==> src/rtl/mem_pkg.sv <==
// Shared definitions for memory-arbiter clients: bus widths, FSM state encoding
// and sizing helpers. Also used by the arbiter and by later clients.
package mem_pkg;
    localparam int ADDR_W = 8;
    localparam int DATA_W = 8;

    typedef logic [1:0] state_t;
    localparam state_t IDLE = 2'd0;
    localparam state_t REQ  = 2'd1;
    localparam state_t REL  = 2'd2;
    localparam state_t DONE = 2'd3;

    // Width of a "byte count minus one" field; never narrower than one bit.
    function automatic int len_width(input int max_bytes);
        return (max_bytes > 1) ? $clog2(max_bytes) : 1;
    endfunction

    // Number of byte beats a command with the given length field produces.
    function automatic int beat_count(input int len);
        return len + 1;
    endfunction
endpackage

==> src/rtl/mem_client.sv <==
// Client-side initiator for the shared memory arbiter: splits one command into
// byte beats, runs the 4-phase request/ready handshake per beat, assembles reads.
module mem_client
    import mem_pkg::*;
#(
    parameter  int MAX_BYTES = 4,
    localparam int LEN_W     = len_width(MAX_BYTES)
) (
    input  logic                          clk,
    input  logic                          rst,
    input  logic                          cmd_valid,
    output logic                          cmd_ready,
    input  logic [ADDR_W-1:0]             cmd_addr,
    input  logic                          cmd_we,
    input  logic [LEN_W-1:0]              cmd_len,
    input  logic [DATA_W*MAX_BYTES-1:0]   cmd_wdata,
    output logic                          rsp_valid,
    output logic [DATA_W*MAX_BYTES-1:0]   rsp_rdata,
    output logic                          request,
    output logic [ADDR_W-1:0]             addr,
    output logic                          we,
    output logic [DATA_W-1:0]             wdata,
    input  logic                          ready,
    input  logic [DATA_W-1:0]             rdata
);
    state_t                           state, state_nxt;
    logic [MAX_BYTES-1:0][DATA_W-1:0] wbuf, acc;
    logic [LEN_W-1:0]                 beat, beat_inc, len;
    logic                             we_cmd, pend, accept, last;
    logic                             cmd_ready_nxt, request_nxt, rsp_valid_nxt, we_nxt;

    assign accept    = cmd_valid & cmd_ready;
    assign beat_inc  = beat + 1'b1;
    assign last      = (beat == len);
    assign rsp_rdata = acc;

    always_ff @(posedge clk) begin
        if (rst) state <= IDLE;
        else     state <= state_nxt;
    end

    // pend marks a command accepted under a stale grant: its first beat has
    // not been requested yet, so REL must not advance the beat counter.
    always_comb begin
        state_nxt = state;
        case (state)
            IDLE: if (accept) state_nxt = ready ? REL : REQ;
            REQ:  if (ready)  state_nxt = REL;
            REL:  if (!ready) state_nxt = (pend || !last) ? REQ : DONE;
            DONE: state_nxt = IDLE;
            default: state_nxt = IDLE;
        endcase
    end

    always_comb begin
        cmd_ready_nxt = (state_nxt == IDLE);
        request_nxt   = (state_nxt == REQ);
        rsp_valid_nxt = (state_nxt == DONE);
        we_nxt        = (state_nxt == REQ) & (accept ? cmd_we : we_cmd);
    end

    always_ff @(posedge clk) begin
        if (rst) begin
            cmd_ready <= 1'b0;
            request   <= 1'b0;
            rsp_valid <= 1'b0;
            we        <= 1'b0;
            addr      <= '0;
            wdata     <= '0;
            acc       <= '0;
            wbuf      <= '0;
            we_cmd    <= 1'b0;
            len       <= '0;
            beat      <= '0;
            pend      <= 1'b0;
        end else begin
            cmd_ready <= cmd_ready_nxt;
            request   <= request_nxt;
            rsp_valid <= rsp_valid_nxt;
            we        <= we_nxt;
            if (accept) begin
                addr   <= cmd_addr;
                wdata  <= cmd_wdata[DATA_W-1:0];
                wbuf   <= cmd_wdata;
                we_cmd <= cmd_we;
                len    <= cmd_len;
                beat   <= '0;
                pend   <= ready;
                acc    <= '0;
            end else begin
                case (state)
                    REQ: if (ready && !we_cmd) acc[beat] <= rdata;
                    REL: begin
                        if (!ready) begin
                            if (pend) begin
                                pend <= 1'b0;
                            end else if (!last) begin
                                beat  <= beat_inc;
                                addr  <= addr + 8'd1;
                                wdata <= wbuf[beat_inc];
                            end
                        end
                    end
                    default: ;
                endcase
            end
        end
    end
endmodule

==> config.mk <==
export PLATFORM = ihp-sg13g2
export DESIGN_NAME = mem_client
export DESIGN_NICKNAME = d
export VERILOG_FILES = /design/src/rtl/mem_pkg.sv /design/src/rtl/mem_client.sv
export SDC_FILE = /design/constraint.sdc
export NUM_CORES = 1
export LEC_CHECK = 0
export BUFFER_PORTS_ARGS = -buffer_cell sg13g2_buf_2
export CAP_MARGIN = 20
export CORE_ASPECT_RATIO = 2
export CORE_MARGIN = 20
export CORE_UTILIZATION = 55
export DETAILED_ROUTE_END_ITERATION = 7
export GPL_TIMING_DRIVEN = 0
export PLACE_DENSITY = 0.9
export SYNTH_ARGS = -nofsm -noshare
export SYNTH_HDL_FRONTEND = slang
export SYNTH_SLANG_ARGS = --single-unit
==> constraint.sdc <==
create_clock -name clk -period 2 [get_ports clk]
set_input_delay 0 -clock clk [delete_from_list [all_inputs] [get_ports clk]]
set_output_delay 0 -clock clk [all_outputs]
set_load 0.01 [all_outputs]
==> impl_metrics.json, run 1 <==
{
  "yosysMostFrequentCell": "dfrbpq_1",
  "cts_setup_buffers": 0,
  "place.gp.congestion": 0.5630,
  "fp.dieW_um": 124.4,
  "final_max_slew_viol_count": 0,
  "wl_per_cell_um": 32.34,
  "synth_area_leaders": "dfrbpq_1, mux2_1, nand2_1",
  "violations": "max-fanout violations",
  "numClockSinks": 92,
  "fin_nets": 751,
  "cts_tree": "done",
  "dpl_cell_area_sq_um": 9624,
  "drtPass1Iterations": 5,
  "finClkSkew_ns": 0.004248,
  "status": "finished with violations",
  "ys_ff_latch": 92,
  "drive_gt1_share_pct": 20.20,
  "fmax_mhz": 659.7,
  "drt-total-wl_mm": 22.57,
  "drc": 0,
  "vias": 4256,
  "crit_type": "flip-flop to flip-flop",
  "drv_cap": 0,
  "synth.yosys.seq_area_share_pct": 57.58,
  "setup_viol": 0,
  "tap-cell-count": 0,
  "worst_slew_pin_slew_ns": 0.4223,
  "synth_commonest_cells": "dfrbpq_1, nand2_1, a21oi_1",
  "endpoint_kind": "flip-flop",
  "antenna_found_initial": 0,
  "slew_headroom_pct": 83.16,
  "period_share_pct": 75.79,
  "grt_pass1_wl_mm": 32.65,
  "powerDensity_nw_per_um2": 420.9,
  "hold_ws_ns": 0.1354,
  "synth_cell_types": 26,
  "irDropWorstVdd_mv": 5.136,
  "synth_top_area_share_pct": 57.58,
  "dieHeight_um": 208.7,
  "drtAntennaViolNets": 0,
  "track_usage_pct": 12.20,
  "power.total_mw": 4.739,
  "worstPathMaxFanout": 8,
  "finalHoldViolations": 0,
  "fin_area_sq_um": 11260,
  "finalSetupTns_ns": 0,
  "clk_path_buf_depth": 2,
  "synth_top_area_cell": "dfrbpq_1",
  "synth_flop_cell": "dfrbpq_1",
  "drv_fanout": 1,
  "arrival_ns": 1.69,
  "start_util_pct": 57.33,
  "die_area_sq_um": 25950,
  "p_leak_nw": 258.9,
  "clkTransAtPathRegs_ns": 0.03,
  "core_area_sq_um": 13650,
  "syn_avg_cell_area_sq_um": 19.42,
  "io_pins": 107,
  "cts_made_buffers": 17,
  "synth_cells": 403,
  "syn-cell-area_sq_um": 7827,
  "grt_pass1_vias": 4070,
  "place.port_buffers": 106,
  "htreeDepth": 4,
  "postLayoutCoreUtil_pct": 82.47,
  "antenna_cells": 0,
  "grt_setup_unrepaired": "no",
  "worstPathRequired_ns": 2.17,
  "hold_path_class": "primary input to flip-flop",
  "vias_per_cell": 6.097,
  "cts_root_buf": "buf_8",
  "syn_to_final_growth_pct": 43.86,
  "grt_max_degree": 17,
  "clk_latency_ns": 0.30,
  "ff2ff_setup_slack_ns": 0.48,
  "yosysWarnings": 1,
  "row_count": 43,
  "fin_crit_ns": 1.516,
  "dpl.hpwl_mm": 14.45,
  "grt-ovfl-total": 0,
  "cp-start-kind": "flip-flop",
  "drt_iter0_drc": 420
}
==> flip-flops by register name, indices dropped and copies added, names as in the netlist, 2 cells and up <==
signal     flops
addr           8
beat           2
len            2
rsp_rdata     32
state          2
wbuf          32
wdata          8
==> worst max-delay path: stages (launching register included) <==
cell      delay, ns
dfrbpq_1       0.19
nand2b_2       0.13
or3_1          0.14
buf_4          0.08
buf_1          0.16
or2_1          0.17
buf_8          0.09
buf_1          0.18
o21ai_1        0.16
a21oi_1        0.09
==> cell type report <==
cell class / count / area (sq um)
sequential: 92 / 4507
multi-input combinational: 273 / 2977
fill: 420 / 2393
timing repair buffer: 183 / 2001
clock buffer: 17 / 749.3
tie: 92 / 667.7
buffer: 29 / 292.1
inverter: 8 / 43.55
clock inverter: 4 / 21.77
==> stage by stage <==
stage	worst slack (ns)	instances
after detailed placement	0.5434	624
after global routing	0.4352	698
after global placement	0.9121	600
final	0.4842	698
after CTS	0.5351	698
after floorplan	1.017	494
==> path summary, 6_finish.rpt <==
path / end / cells past startpoint / start
hold / removal: wdata[1] / 5 / cmd_valid
setup reg to reg: wdata[3] / 9 / state[0]
hold reg to reg: wbuf[27] / 2 / wbuf[27]
setup / recovery: wdata[3] / 9 / state[0]
==> repair_timing <==
item | in CTS | in global routing
endpoints found under the setup margin | 0 | 0
endpoints found under the hold margin | 84 | 0
gates resized for setup | 0 | 0
hold buffers | 53 | 0
==> logic make-up after synthesis <==
group | after synthesis | synth area share (%)
simple gates | 141 | 15.18
flops | 92 | 57.58
compound gates | 80 | 9.318
mux | 40 | 11.31
buf+inv | 37 | 4.288
xor+xnor | 12 | 2.225
other cells | 1 | 0.09272
==> cell usage in the layout (no fill, tap or decap), types with 9 or more instances in the layout <==
cell type / count
nand2_1: 74
dfrbpq_1: 92
tiehi: 92
nor3_1: 9
inv_1: 12
buf_16: 16
o21ai_1: 26
buf_2: 116
a21oi_1: 53
mux2_1: 32
xnor2_1: 10
and2_1: 39
dlygate4sd3_1: 53
buf_1: 38
==> power breakdown <==
part,internal [mW],switching (mW)
combinational,0.162,0.194
sequential,2.58,0.0325
clock,1.20,0.570
==> routing by layer <==
layer / GRT usage, % / wire, um / vias up
Metal1: - / - / 1951
Metal2: 36.01 / 12040 / 1971
Metal3: 13.71 / 7491 / 325
Metal4: 2.700 / 3002 / 9
Metal5: 0 / 36 / -
No activity file was read; power rests on OpenSTA's default activity.
==> run 2: changes to the inputs <==
- CORE_UTILIZATION: 55 -> 49
- PLACE_DENSITY: 0.9 -> 0.85
- clock period: 2 -> 1.25 ns (I/O delays scaled with it)
==> impl_metrics.json, run 2 (synthesized netlist as in run 1, its figures left out) <==
{
  "status": "finished with violations",
  "violations": "max-fanout violations",
  "final_common_cell": "buf_2",
  "wl_metal2_mm": 11.96,
  "slew_headroom_pct": 90.87,
  "numClockSinks": 92,
  "start_util_pct": 50.69,
  "die_area_sq_um": 28300,
  "vias": 4194,
  "fill_cells": 593,
  "core_area_sq_um": 15440,
  "final_max_slew_viol_count": 0,
  "fp.dieW_um": 129.4,
  "worst_slew_pin_slew_ns": 0.2289,
  "comb_power_share_pct": 7.7,
  "grt_pass1_wl_mm": 31.47,
  "fin_crit_ns": 1.242,
  "endpoint_kind": "flip-flop",
  "syn_to_final_growth_pct": 46.38,
  "fin_area_sq_um": 11460,
  "final_cell_mix": "buf_2, tiehi, dfrbpq_1",
  "stdcell_count": 701,
  "wl_per_cell_um": 31.02,
  "vias_per_cell": 5.983,
  "setup_viol": 0,
  "dr_wl_metal3_mm": 7.924,
  "drv_cap": 0,
  "dieHeight_um": 218.7,
  "tap-cell-count": 0,
  "wl_metal4_mm": 1.861,
  "p_leak_nw": 356.0,
  "p_sw_share_pct": 16.76,
  "track_usage_pct": 10.42,
  "row_count": 46,
  "routed.top_layer": "Metal4",
  "clkTransAtPathRegs_ns": 0.03,
  "cts_tree": "done",
  "place.gp.congestion": 0.5586,
  "cp-start-kind": "flip-flop",
  "intPower_mw": 6.325,
  "finalHoldViolations": 0,
  "arrival_ns": 1.39,
  "drt_iter0_drc": 323,
  "worstPathMaxFanout": 8,
  "clkPwrFrac_pct": 37.3,
  "cts_made_buffers": 17,
  "power_switching_mw": 1.274,
  "irDropWorstVdd_mv": 7.610,
  "antenna_cells": 0,
  "fin_nets": 754,
  "hold_path_class": "primary input to flip-flop",
  "drc": 0,
  "finClkSkew_ns": 0.006025,
  "grt_max_degree": 17,
  "place.port_buffers": 106,
  "pwr-share-seq_pct": 55.0,
  "drtAntennaViolNets": 0,
  "clk_path_buf_depth": 2,
  "cts_root_buf": "buf_8",
  "drv_fanout": 1,
  "antenna_found_initial": 0,
  "powerDensity_nw_per_um2": 663.2,
  "worstPathRequired_ns": 1.40,
  "dpl_cell_area_sq_um": 9624,
  "slowest_delay_ns": 0.24,
  "clk_latency_ns": 0.30,
  "io_pins": 107,
  "crit_chain": "and2_1 > buf_2 > buf_4 > buf_2 > buf_4 > nand2_1 > a21oi_1",
  "drtPass1Iterations": 4,
  "critical-path-slowest-cell": "dfrbpq_1",
  "placedCellCount": 624,
  "hold_ws_ns": 0.01924,
  "drive_gt1_share_pct": 23.40,
  "fmax_mhz": 805.4,
  "drt-total-wl_mm": 21.74,
  "dpl.hpwl_mm": 14.36,
  "htreeDepth": 4,
  "grt_pass1_vias": 4138,
  "crit_type": "flip-flop to flip-flop",
  "period_share_pct": 99.32,
  "grt_setup_unrepaired": "yes",
  "grt-ovfl-total": 0
}
[run 2: path summary, 6_finish.rpt]
path,from,endpoint,slack [ns],cells past startpoint
setup / recovery,cmd_ready,wbuf[14],0.008,7
hold / removal,rdata[3],rsp_rdata[3],0.02,3
setup reg to reg,cmd_ready,wbuf[14],0.008,7
hold reg to reg,wbuf[5],wbuf[5],0.31,2
[run 2: final cells by class]
class | instances | area, sq um | area share [%]
Sequential cell | 92 | 4511 | 39.37
Multi-Input combinational cell | 273 | 2999 | 26.18
Timing Repair Buffer | 187 | 2157 | 18.83
Clock buffer | 17 | 749.3 | 6.540
Tie cell | 92 | 667.7 | 5.827
Buffer | 28 | 308.4 | 2.692
Inverter | 8 | 43.55 | 0.3800
Clock inverter | 4 | 21.77 | 0.1900
[run 2: critical path: cells and delay by family, from the launching register on]
kind | cells | cell delay [ns]
AOI/OAI and AO/OA | 1 | 0.13
DFF | 1 | 0.24
and+or+nand+nor | 2 | 0.23
buffers and inverters | 4 | 0.48
[run 2: per-layer routing]
metal,GRT usage (%),up-vias
Metal2,29.36,1963
Metal5,0,-
Metal4,0.6731,0
Metal1,-,1953
Metal3,13.24,278
[run 2: timing repair]
item / CTS / global route
endpoints found under the hold margin: 82 / 1
gates resized for setup: 16 / 21
cloned: 0 / 0
setup buffers: 0 / 5
pin swaps: 2 / 7
setup endpoints to repair: 59 / 65
hold buffers: 52 / 1
[run 2: per-stage QoR]
stage / setup TNS [ns] / worst slack, ns / power (mW) / utilization, %
6_report: 0 / 0.008449 / 7.599 / 74.21
2_1_floorplan: 0 / 0.2673 / 4.416 / -
3_3_place_gp: 0 / 0.1360 / 4.584 / 61.20
4_1_cts: 0 / 0.003847 / 7.549 / 73.13
5_1_grt: -0.1016 / -0.03166 / 7.777 / 74.21
3_5_place_dp: -6.105 / -0.1977 / 4.629 / 62.33
[run 2: power by group through the flow]
stage	combinational [mW]	clock, mW	sequential (mW)
2_1_floorplan	0.214	0	4.20
3_3_place_gp	0.381	0	4.20
3_5_place_dp	0.422	0	4.21
4_1_cts	0.531	2.84	4.17
5_1_grt	0.626	2.97	4.18
6_report	0.583	2.84	4.18
==> run 3: changes to the inputs <==
- PLACE_DENSITY: 0.85 -> 0.78
==> impl_metrics.json, run 3 (synthesized netlist as in run 1, its figures left out) <==
{
  "arrival_ns": 1.40,
  "grt_pass1_vias": 3991,
  "die_area_sq_um": 28300,
  "grt_pass1_wl_mm": 29.63,
  "comb_power_share_pct": 7.6,
  "critPathTopFamily": "buffers and inverters",
  "drt-total-wl_mm": 20.15,
  "p_sw_share_pct": 16.49,
  "critical-path-slowest-cell": "dfrbpq_2",
  "place.port_buffers": 106,
  "drive_gt1_share_pct": 22.77,
  "fp.dieW_um": 129.4,
  "power_switching_mw": 1.249,
  "drtAntennaViolNets": 0,
  "fin_nets": 760,
  "irDropWorstVdd_mv": 9.210,
  "clkPwrFrac_pct": 37.3,
  "dieHeight_um": 218.7,
  "pwr-share-seq_pct": 55.1,
  "period_share_pct": 97.92,
  "worstPathMaxFanout": 4,
  "cp-start-kind": "flip-flop",
  "finalSetupTns_ns": 0,
  "grt-ovfl-total": 0,
  "grt_setup_unrepaired": "yes",
  "drtPass1Iterations": 4,
  "setup_viol": 0,
  "p_leak_nw": 354.8,
  "worst_slew_pin_slew_ns": 0.2156,
  "place.gp.congestion": 0.5437,
  "vias_per_cell": 5.649,
  "worstPathRequired_ns": 1.42,
  "tap-cell-count": 0,
  "power.total_mw": 7.575,
  "cts_root_buf": "buf_8",
  "clk_path_buf_depth": 2,
  "endpoint_kind": "flip-flop",
  "drv_cap": 0,
  "crit_top_cell": "buf_1",
  "status": "finished with violations",
  "hold_path_class": "primary input to flip-flop",
  "seqCellArea_sq_um": 4511,
  "antenna_found_initial": 0,
  "core_area_sq_um": 15440,
  "cts_tree": "done",
  "fill_cells": 593,
  "track_usage_pct": 9.928,
  "htreeDepth": 4,
  "clkTransAtPathRegs_ns": 0.03,
  "intPower_mw": 6.325,
  "powerDensity_nw_per_um2": 660.9,
  "finClkSkew_ns": 0.008365,
  "numClockSinks": 92,
  "grt_max_degree": 17,
  "final_cell_mix": "buf_2, tiehi, dfrbpq_1",
  "violations": "max-fanout violations",
  "io_pins": 107,
  "dpl.hpwl_mm": 14.76,
  "finalHoldViolations": 0,
  "slew_headroom_pct": 91.40,
  "syn_to_final_growth_pct": 46.43,
  "drt_iter0_drc": 263,
  "multiInputGateArea_sq_um": 2997,
  "fin_crit_ns": 1.224,
  "wl_per_cell_um": 28.50,
  "crit_buf_inv": 7,
  "final_common_cell": "buf_2",
  "crit_chain": "nand2b_2 > buf_1 > buf_1 > buf_1 > buf_1 > buf_1 > buf_1 > buf_1 > nor2_1 > a21oi_1 > and2_1",
  "antenna_cells": 0,
  "cts_made_buffers": 17,
  "final_max_slew_viol_count": 0,
  "drc": 0,
  "start_util_pct": 50.69,
  "fmax_mhz": 817.0,
  "crit_type": "flip-flop to flip-flop",
  "drv_fanout": 1,
  "vias": 3994,
  "clk_latency_ns": 0.30,
  "row_count": 46,
  "slowest_delay_ns": 0.19
}
run 3: layer usage:
| metal | wire length (um) | part of all wire [%] | up-vias | GRT usage [%] |
|---|---|---|---|---|
| Metal2 | 11600 | 58 | 1838 | 28.11 |
| Metal3 | 7179 | 36 | 186 | 12.16 |
| Metal1 | - | - | 1966 | - |
| Metal4 | 1372 | 6.8 | 4 | 1.058 |
| Metal5 | 2 | 0.0099 | - | 0 |
run 3: what timing repair did:
item                                    CTS  global route
hold buffers                             53             0
hold endpoints to repair                 86             0
resized for setup                        14            19
pin swaps                                 2             4
endpoints found under the setup margin   57            61
setup buffers                             0            11
run 3: worst paths after layout:
kind | from | end | cells past startpoint | slack [ns]
max | state[0] | request | 11 | 0.03
min | cmd_valid | wdata[1] | 5 | 0.09
max reg2reg | state[0] | request | 11 | 0.03
min reg2reg | wbuf[9] | wbuf[9] | 2 | 0.30
run 3: worst register-to-register path: stages, from the launching register on:
cell and delay, ns:
dfrbpq_2 0.19, nand2b_2 0.11, buf_1 0.08, buf_1 0.07
buf_1 0.07, buf_1 0.06, buf_1 0.06, buf_1 0.07
buf_1 0.07, nor2_1 0.09, a21oi_1 0.12, and2_1 0.12
run 3: power by group through the flow:
stage	Clock, mW	Sequential (mW)	Combinational, mW
finish	2.83	4.17	0.573
global route	2.95	4.18	0.620
CTS	2.85	4.17	0.534
detailed placement	0	4.21	0.424
global placement	0	4.20	0.385
floorplan	0	4.20	0.214
run 3: final cells by class:
cell class	instances	area share, %
Clock inverter	4	0.1900
Tie cell	92	5.826
Sequential cell	92	39.35
Timing Repair Buffer	194	19.12
Buffer	27	2.438
Clock buffer	17	6.538
Inverter	8	0.3799
Multi-Input combinational cell	273	26.15
run 3: metrics by stage:
stage | instance area, sq um | hold slack [ns] | util [%] | cells | setup WS [ns]
3_3_place_gp | 9449 | 0.1428 | 61.20 | 600 | 0.1466
3_5_place_dp | 9624 | 0.1560 | 62.33 | 624 | -0.2310
2_1_floorplan | 8488 | 0.05872 | - | 494 | 0.2673
4_1_cts | 11300 | 0.06087 | 73.20 | 697 | 0.006117
6_report | 11460 | 0.08874 | 74.23 | 707 | 0.02596
5_1_grt | 11460 | 0.09435 | 74.23 | 707 | -0.04176
